`src/rtl/systolic_pe_mac_if.sv`:
```
// rtl/systolic_pe_mac_if.sv - operand, control and result bundle of one systolic MAC processing element
interface systolic_pe_mac_if #(
   parameter int DATA_WIDTH = 32,
   parameter int ACC_WIDTH  = 2*DATA_WIDTH+8,
   parameter int K_WIDTH    = 8
);
   logic [DATA_WIDTH-1:0] up_i;
   logic                  up_vld_i;
   logic [DATA_WIDTH-1:0] left_i;
   logic                  left_vld_i;
   logic                  start_i;
   logic [K_WIDTH-1:0]    k_len_i;
   logic [DATA_WIDTH-1:0] down_o;
   logic                  down_vld_o;
   logic [DATA_WIDTH-1:0] right_o;
   logic                  right_vld_o;
   logic [ACC_WIDTH-1:0]  res_o;
   logic                  res_vld_o;
   logic                  busy_o;
   logic                  ovf_o;

   modport master (
      output up_i, up_vld_i, left_i, left_vld_i, start_i, k_len_i,
      input  down_o, down_vld_o, right_o, right_vld_o, res_o, res_vld_o, busy_o, ovf_o
   );

   modport slave (
      input  up_i, up_vld_i, left_i, left_vld_i, start_i, k_len_i,
      output down_o, down_vld_o, right_o, right_vld_o, res_o, res_vld_o, busy_o, ovf_o
   );
endinterface

```
`src/rtl/systolic_pe_mac.sv`:
```
// rtl/systolic_pe_mac.sv - systolic PE: valid-qualified MAC over K products with registered operand forwarding
// Define PE_SATURATE_EN to clamp the accumulator on overflow instead of wrapping.
module systolic_pe_mac #(
   parameter int DATA_WIDTH = 32,
   parameter int ACC_WIDTH  = 2*DATA_WIDTH+8,
   parameter int K_WIDTH    = 8,
   parameter bit SIGNED     = 1'b0,
   parameter bit PIPE_MUL   = 1'b0
) (
   input logic              clk_i,
   input logic              rst_ni,
   systolic_pe_mac_if.slave pe
);
   localparam int PW  = 2*DATA_WIDTH;
   localparam int MSB = ACC_WIDTH-1;

   typedef enum logic [1:0] {
      S_IDLE  = 2'd0,
      S_ACC   = 2'd1,
      S_FLUSH = 2'd2
   } state_t;

   state_t                state_q, state_d;
   logic [K_WIDTH-1:0]    k_q, k_d, cnt_q, cnt_d, cnt_inc;
   logic [ACC_WIDTH-1:0]  acc_q, acc_d, res_q, res_d;
   logic                  res_vld_q, res_vld_d, ovf_q, ovf_d;
   logic                  start_ok;

   logic [DATA_WIDTH-1:0] down_q, right_q;
   logic                  down_vld_q, right_vld_q;

   logic                  prod_en;
   logic [PW-1:0]         op_a, op_b, prod_raw;
   logic [ACC_WIDTH-1:0]  prod_ext;
   logic [ACC_WIDTH-1:0]  add_val;
   logic                  add_en;

   logic [ACC_WIDTH:0]    sum_full;
   logic [ACC_WIDTH-1:0]  sum_wrap, acc_step;
   logic                  add_ovf;

   always_ff @(posedge clk_i or negedge rst_ni) begin
      if (!rst_ni) begin
         down_q      <= '0;
         down_vld_q  <= 1'b0;
         right_q     <= '0;
         right_vld_q <= 1'b0;
      end else begin
         down_q      <= pe.up_i;
         down_vld_q  <= pe.up_vld_i;
         right_q     <= pe.left_i;
         right_vld_q <= pe.left_vld_i;
      end
   end

   // Operands are widened to the product width so one multiplier serves both signed and unsigned modes.
   always_comb begin
      prod_en = pe.up_vld_i & pe.left_vld_i;
      if (SIGNED) begin
         op_a = {{DATA_WIDTH{pe.up_i[DATA_WIDTH-1]}}, pe.up_i};
         op_b = {{DATA_WIDTH{pe.left_i[DATA_WIDTH-1]}}, pe.left_i};
      end else begin
         op_a = {{DATA_WIDTH{1'b0}}, pe.up_i};
         op_b = {{DATA_WIDTH{1'b0}}, pe.left_i};
      end
      prod_raw         = op_a * op_b;
      prod_ext         = {ACC_WIDTH{SIGNED & prod_raw[PW-1]}};
      prod_ext[PW-1:0] = prod_raw;
   end

   generate
      if (PIPE_MUL) begin : g_pipe
         logic [ACC_WIDTH-1:0] prod_q;
         logic                 en_q;

         always_ff @(posedge clk_i or negedge rst_ni) begin
            if (!rst_ni) begin
               prod_q <= '0;
               en_q   <= 1'b0;
            end else begin
               prod_q <= prod_ext;
               en_q   <= prod_en;
            end
         end

         assign add_val = prod_q;
         assign add_en  = en_q;
      end else begin : g_comb
         assign add_val = prod_ext;
         assign add_en  = prod_en;
      end
   endgenerate

   always_comb begin
      sum_full = {1'b0, acc_q} + {1'b0, add_val};
      sum_wrap = sum_full[ACC_WIDTH-1:0];
      if (SIGNED) begin
         add_ovf = (acc_q[MSB] == add_val[MSB]) && (sum_wrap[MSB] != acc_q[MSB]);
      end else begin
         add_ovf = sum_full[ACC_WIDTH];
      end
`ifdef PE_SATURATE_EN
      if (!add_ovf) begin
         acc_step = sum_wrap;
      end else if (!SIGNED) begin
         acc_step = '1;
      end else if (acc_q[MSB]) begin
         acc_step = {1'b1, {(ACC_WIDTH-1){1'b0}}};
      end else begin
         acc_step = {1'b0, {(ACC_WIDTH-1){1'b1}}};
      end
`else
      acc_step = sum_wrap;
`endif
   end

   // A start with k_len_i==0 is ignored in every state, so a running dot product is never aborted into a dead run.
   always_comb begin
      state_d   = state_q;
      k_d       = k_q;
      cnt_d     = cnt_q;
      acc_d     = acc_q;
      res_d     = res_q;
      res_vld_d = 1'b0;
      ovf_d     = ovf_q;
      cnt_inc   = cnt_q + K_WIDTH'(1);
      start_ok  = pe.start_i && (pe.k_len_i != '0);

      if (start_ok) begin
         k_d     = pe.k_len_i;
         cnt_d   = '0;
         acc_d   = '0;
         ovf_d   = 1'b0;
         state_d = S_ACC;
         if (!PIPE_MUL && prod_en) begin
            acc_d = prod_ext;
            cnt_d = K_WIDTH'(1);
            if (pe.k_len_i == K_WIDTH'(1)) begin
               res_d     = prod_ext;
               res_vld_d = 1'b1;
               state_d   = S_IDLE;
            end
         end
      end else begin
         case (state_q)
            S_ACC: begin
               if (add_en) begin
                  acc_d = acc_step;
                  cnt_d = cnt_inc;
                  ovf_d = ovf_q | add_ovf;
                  if (cnt_inc == k_q) begin
                     res_d     = acc_step;
                     res_vld_d = 1'b1;
                     state_d   = PIPE_MUL ? S_FLUSH : S_IDLE;
                  end
               end
            end
            S_FLUSH: state_d = S_IDLE;
            default: ;
         endcase
      end
   end

   always_ff @(posedge clk_i or negedge rst_ni) begin
      if (!rst_ni) begin
         state_q   <= S_IDLE;
         k_q       <= '0;
         cnt_q     <= '0;
         acc_q     <= '0;
         res_q     <= '0;
         res_vld_q <= 1'b0;
         ovf_q     <= 1'b0;
      end else begin
         state_q   <= state_d;
         k_q       <= k_d;
         cnt_q     <= cnt_d;
         acc_q     <= acc_d;
         res_q     <= res_d;
         res_vld_q <= res_vld_d;
         ovf_q     <= ovf_d;
      end
   end

   assign pe.down_o      = down_q;
   assign pe.down_vld_o  = down_vld_q;
   assign pe.right_o     = right_q;
   assign pe.right_vld_o = right_vld_q;
   assign pe.res_o       = res_q;
   assign pe.res_vld_o   = res_vld_q;
   assign pe.busy_o      = (state_q != S_IDLE);
   assign pe.ovf_o       = ovf_q;
endmodule

```
`src/flat_wrapper.sv`:
```
// flat-port wrapper written by rule: the top's interface ports become plain ports
module systolic_pe_mac_flat 
#(
   parameter int DATA_WIDTH = 32,
   parameter int ACC_WIDTH  = 2*DATA_WIDTH+8,
   parameter int K_WIDTH    = 8,
   parameter bit SIGNED     = 1'b0,
   parameter bit PIPE_MUL   = 1'b0
)
  (clk_i, rst_ni, pe_up_i, pe_up_vld_i, pe_left_i, pe_left_vld_i, pe_start_i, pe_k_len_i, pe_down_o, pe_down_vld_o, pe_right_o, pe_right_vld_o, pe_res_o, pe_res_vld_o, pe_busy_o, pe_ovf_o);
  systolic_pe_mac_if #(.DATA_WIDTH(DATA_WIDTH), .ACC_WIDTH(ACC_WIDTH), .K_WIDTH(K_WIDTH)) pe_i ();
  input logic clk_i;
  input logic rst_ni;
  input wire logic [$bits(pe_i.up_i)-1:0] pe_up_i;
  input wire logic [$bits(pe_i.up_vld_i)-1:0] pe_up_vld_i;
  input wire logic [$bits(pe_i.left_i)-1:0] pe_left_i;
  input wire logic [$bits(pe_i.left_vld_i)-1:0] pe_left_vld_i;
  input wire logic [$bits(pe_i.start_i)-1:0] pe_start_i;
  input wire logic [$bits(pe_i.k_len_i)-1:0] pe_k_len_i;
  output wire logic [$bits(pe_i.down_o)-1:0] pe_down_o;
  output wire logic [$bits(pe_i.down_vld_o)-1:0] pe_down_vld_o;
  output wire logic [$bits(pe_i.right_o)-1:0] pe_right_o;
  output wire logic [$bits(pe_i.right_vld_o)-1:0] pe_right_vld_o;
  output wire logic [$bits(pe_i.res_o)-1:0] pe_res_o;
  output wire logic [$bits(pe_i.res_vld_o)-1:0] pe_res_vld_o;
  output wire logic [$bits(pe_i.busy_o)-1:0] pe_busy_o;
  output wire logic [$bits(pe_i.ovf_o)-1:0] pe_ovf_o;
  assign pe_i.up_i = pe_up_i;
  assign pe_i.up_vld_i = pe_up_vld_i;
  assign pe_i.left_i = pe_left_i;
  assign pe_i.left_vld_i = pe_left_vld_i;
  assign pe_i.start_i = pe_start_i;
  assign pe_i.k_len_i = pe_k_len_i;
  assign pe_down_o = pe_i.down_o;
  assign pe_down_vld_o = pe_i.down_vld_o;
  assign pe_right_o = pe_i.right_o;
  assign pe_right_vld_o = pe_i.right_vld_o;
  assign pe_res_o = pe_i.res_o;
  assign pe_res_vld_o = pe_i.res_vld_o;
  assign pe_busy_o = pe_i.busy_o;
  assign pe_ovf_o = pe_i.ovf_o;
  systolic_pe_mac #(.DATA_WIDTH(DATA_WIDTH), .ACC_WIDTH(ACC_WIDTH), .K_WIDTH(K_WIDTH), .SIGNED(SIGNED), .PIPE_MUL(PIPE_MUL)) u_core (.clk_i(clk_i), .rst_ni(rst_ni), .pe(pe_i));
endmodule
```
`config.mk`:
```
export PLATFORM = ihp-sg13g2
export DESIGN_NAME = systolic_pe_mac_flat
export DESIGN_NICKNAME = d
export VERILOG_FILES = /design/src/rtl/systolic_pe_mac_if.sv /design/src/rtl/systolic_pe_mac.sv /design/src/flat_wrapper.sv
export SDC_FILE = /design/constraint.sdc
export NUM_CORES = 2
export LEC_CHECK = 0
export ABC_AREA = 1
export BUFFER_PORTS_ARGS = -buffer_cell sg13g2_buf_2
export CORE_ASPECT_RATIO = 0.8
export CORE_UTILIZATION = 35
export DETAILED_ROUTE_END_ITERATION = 16
export GPL_TIMING_DRIVEN = 0
export HOLD_SLACK_MARGIN = 0.02
export PLACE_DENSITY = 0.54
export REMOVE_ABC_BUFFERS = 1
export SLEW_MARGIN = 20
export SYNTH_ARGS = -nofsm -noshare
export SYNTH_HDL_FRONTEND = slang
export SYNTH_SLANG_ARGS = --single-unit
```
`constraint.sdc`:
```
create_clock -name clk_i -period 5.1 [get_ports clk_i]
set_input_delay 0.255 -clock clk_i [delete_from_list [all_inputs] [get_ports clk_i]]
set_output_delay 0.255 -clock clk_i [all_outputs]
set_load 0.02 [all_outputs]
```
==> results_tabular.tex <==
\begin{tabular}{lr}
\hline
Metric & Value \\
\hline
\multicolumn{2}{l}{\textbf{Status}} \\
Status & finished, violations left \\
Failing checks & setup timing \\
\multicolumn{2}{l}{\textbf{Synth}} \\
Synthesis Warnings & 1 \\
Mean Syn Cell Area & roughly 11 um\^{}2 \\
\#FFs+latches synth & approximately 230 \\
Dominant cells by area after synthesis & sg13g2\_xor2\_1 (16\%), sg13g2\_xnor2\_1 (13\%), sg13g2\_nand2\_1 (13\%), sg13g2\_dfrbpq\_1 (12\%), sg13g2\_a21oi\_1 (7.1\%) \\
Top-count cell post-synth & sg13g2\_nand2\_1 \\
Cell types with the highest counts after synthesis & sg13g2\_nand2\_1 (1,643), sg13g2\_xor2\_1 (1,044), sg13g2\_inv\_1 (901) \\
Post-synthesis sequential area ratio & 0.121 \\
Area share of the largest cell type after synthesis & 0.163 \\
Number of standard cells after synthesis & between 8k and 9k \\
Most used DFF post-synth & sg13g2\_dfrbpq\_1 \\
Netlist Area Pre-Place & approximately 93,000 um\^{}2 \\
Cell taking the most area after synthesis & sg13g2\_xor2\_1 \\
Yosys cell types & 36 \\
\multicolumn{2}{l}{\textbf{Die}} \\
DIE AREA & 303,000 um\^{}2 \\
Horizontal die dimension & around 600 um \\
Number of top-level design ports & about 220 \\
Tap cell instance count & 0 \\
Area of the core region & between 200,000 and 300,000 um\^{}2 \\
Number of core rows & around 120 \\
Vertical die dimension & around 500 um \\
Initial Util & 0.353 \\
\multicolumn{2}{l}{\textbf{Cells and area}} \\
Footprint of the multi-input gates & approximately 71,000 um\^{}2 \\
Layout Nets & approximately 9.6k \\
Fraction of layout instances using a drive strength above 1 & 0.125 \\
FF+latch area & between 10,000 and 15,000 um\^{}2 \\
Area growth from synthesis to final layout & 12.1\% \\
Count of fill cells added during filler insertion & approximately 18k \\
\multicolumn{2}{l}{\textbf{Timing}} \\
Max-fanout violation count & 0 \\
Post-route minimum period & 6.24 ns \\
Setup skew after layout & around 0.015 ns \\
Tightest Pin Transition & 0.547 ns \\
Fin crit share & 1.22 \\
Max Clk Rate & roughly 0.16 GHz \\
Final hold vios & 0 \\
Relative slew slack & 0.782 \\
Hold slack & around 0.10 ns \\
Final setup violation count & 74 \\
RSZ-0062 raised after global routing & true \\
Crit path setup slack, layout & -1.14 ns \\
Fin. max-slew vios & 0 \\
\multicolumn{2}{l}{\textbf{Critical path}} \\
Element type at the critical path start & input pin \\
Longest individual stage delay on the worst path & between 0.2 and 0.25 ns \\
Crit Path Class & in -> reg \\
Crit Reg-Reg Startpoint & u\_core.acc\_q[0] \\
Crit path from & pe\_left\_i[5] \\
Required time of the critical path & $\sim$5.3 ns \\
End point of the critical path & u\_core.pe.res\_o[70] \\
Largest fanout on the critical path & 8 \\
Crit path capture type & register \\
Most frequent cell on the critical path & sg13g2\_nand2\_2 \\
Slowest-stage cell, CP & sg13g2\_xor2\_1 \\
Endpoint of the worst-slack reg-to-reg timing path & u\_core.pe.res\_o[70] \\
Worst Reg-to-Reg Cells & between 60 and 70 \\
Internal reg-to-reg setup slack & -0.15 ns \\
Critical path arrival & roughly 6.4 ns \\
\multicolumn{2}{l}{\textbf{Global routing}} \\
Remaining global-route overflow & 0 \\
Via count of the first global-routing pass & 53.0k \\
Number of antenna violations at the first check in global routing & 10 \\
First-pass GRT wire length & about 390,000 um \\
Tot GR Track Use & 0.110 \\
Largest net degree at the start of global routing & 9 \\
\multicolumn{2}{l}{\textbf{Routing}} \\
Vias per cell & 5.78 \\
Number of design-rule violations left by the first detailed-router iteration & between 2k and 3k \\
DR WL Metal3 & about 130,000 um \\
Total Wirelength & about 270,000 um \\
Pre-Repair DR Iteration Count & 5 \\
Metal4 wire length & 14,300 um \\
Routed wirelength normalized by instance count & around 28 um \\
DRC violation count after routing & 0 \\
Routed Antenna Nets & 0 \\
Top routing layer in use & Metal5 \\
Via count & approximately 55k \\
Routed Metal2 length & between 100,000 and 150,000 um \\
\multicolumn{2}{l}{\textbf{CTS}} \\
Number of buffers on the longest clock path & 3 \\
Latest clock arrival within the worst-skew pair & approximately 0.29 ns \\
TritonCTS clock tree & done \\
Depth of the CTS H-tree & 3 \\
Cell at the root of the clock tree & sg13g2\_buf\_16 \\
Clock Pin Slew Worst Setup and Hold Paths & $\sim$0.02 ns \\
TritonCTS Buffers & 39 \\
Count of clock tree sinks & about 230 \\
\multicolumn{2}{l}{\textbf{Place}} \\
Pre-CTS setup slack & -2.61 ns \\
Estimated wirelength of the detail-placed design & 227,000 um \\
Count of buffers inserted at the top-level ports & 217 \\
Final Wtd Congestion & 0.462 \\
\multicolumn{2}{l}{\textbf{Worst hold path}} \\
Worst hold path type & in -> reg \\
\multicolumn{2}{l}{\textbf{Job}} \\
Max-Cap Viols & 0 \\
\hline
\end{tabular}
-- sequential cells by signal (all words and copies together) (netlist names), 8 cells and up --
name               flops
u_core.pe.right_o     32
u_core.pe.down_o      32
u_core.acc_q          72
u_core.k_q             8
u_core.cnt_q           8
u_core.pe.res_o       72
-- stage by stage --
| step | cells | instance area (um^2) | setup TNS [ns] | util |
|---|---|---|---|---|
| final | 9528 | 104000 | -44.00 | 0.396 |
| after global routing | 9528 | 104000 | -76.89 | 0.396 |
| after global placement | 8301 | 89000 | -1015.74 | 0.338 |
| after floorplan | 8084 | 87000 | -166.84 | - |
| after CTS | 9310 | 101000 | -33.16 | 0.385 |
| after detailed placement | 8777 | 92500 | -175.28 | 0.352 |
-- cells by family after synthesis --
kind of cell | Yosys count | share of synthesized area
xor gates and xnor gates | 1874 | 0.293
and+or+nand+nor | 3729 | 0.328
AOI/OAI and AO/OA | 1307 | 0.140
DFF | 229 | 0.121
buffers and inverters | 1356 | 0.118
muxes | 4 | 0.000782
-- layout make-up --
cell class / instances / area share
multi-input combinational: 6914 / 0.687
timing repair buffer: 1395 / 0.136
sequential: 229 / 0.108
inverter: 941 / 0.0501
clock buffer: 42 / 0.0183
clock inverter: 4 / 0.000244
antenna: 3 / 0.000157
-- worst min path at each step --
stage | from | slack [ns] | cells past startpoint | endpoint
after floorplan | u_core.k_q[0] | 0.27 | 2 | u_core.k_q[0]
after global placement | u_core.pe.res_o[62] | 0.29 | 2 | u_core.pe.res_o[62]
after detailed placement | u_core.pe.res_o[5] | 0.29 | 2 | u_core.pe.res_o[5]
after CTS | pe_left_i[25] | 0.03 | 1 | u_core.pe.right_o[25]
after global routing | pe_left_i[23] | 0.03 | 1 | u_core.pe.right_o[23]
final | pe_left_i[4] | 0.10 | 1 | u_core.pe.right_o[4]
-- cell usage in the layout, fill, tap and decap left out, types with 5 or more instances in the layout --
| cell type | count |
|---|---|
| sg13g2_dfrbpq_1 | 229 |
| sg13g2_a21oi_2 | 67 |
| sg13g2_a221oi_1 | 5 |
| sg13g2_and2_1 | 222 |
| sg13g2_xor2_1 | 1044 |
| sg13g2_o21ai_1 | 207 |
| sg13g2_nor2b_1 | 190 |
| sg13g2_a22oi_1 | 158 |
| sg13g2_nor2_1 | 681 |
| sg13g2_buf_2 | 283 |
| sg13g2_nand3_1 | 226 |
| sg13g2_buf_4 | 83 |
| sg13g2_inv_1 | 896 |
| sg13g2_nand2_1 | 1536 |
| sg13g2_buf_16 | 84 |
| sg13g2_or2_1 | 10 |
| sg13g2_buf_1 | 904 |
| sg13g2_nor3_1 | 11 |
| sg13g2_nor3_2 | 6 |
| sg13g2_a21o_1 | 184 |
| sg13g2_nand4_1 | 10 |
| sg13g2_nand3b_1 | 13 |
| sg13g2_nor2_2 | 59 |
| sg13g2_a21oi_1 | 686 |
| sg13g2_nor2b_2 | 18 |
| sg13g2_xnor2_1 | 830 |
| sg13g2_nand2_2 | 438 |
| sg13g2_buf_8 | 81 |
| sg13g2_nand2b_1 | 284 |
| sg13g2_nand2b_2 | 17 |
| sg13g2_inv_2 | 48 |
-- worst max-delay path, delay by kind of cell --
| family | cells | cell delay (ns) |
|---|---|---|
| XOR/XNOR | 10 | 1.56 |
| AO/OA/AOI/OAI | 2 | 0.17 |
| AND/OR/NAND/NOR | 52 | 3.61 |
| buffers and inverters | 9 | 0.78 |
-- metal layers --
layer	track usage	up-vias
Metal5	0.000782	-
Metal3	0.196	1617
Metal2	0.241	25000
Metal4	0.00692	28
Metal1	-	28400
-- repair_timing --
item                                    CTS  global route
pin swaps                               268           334
setup buffers                           512           287
gates resized for setup                 585           218
hold endpoints to repair                  2             0
hold buffers                              2             0
endpoints found under the setup margin  105            89
Power is left out: the tool's default activity adds up to more than one toggle a clock period on the data nets, which glitch-free logic cannot reach.
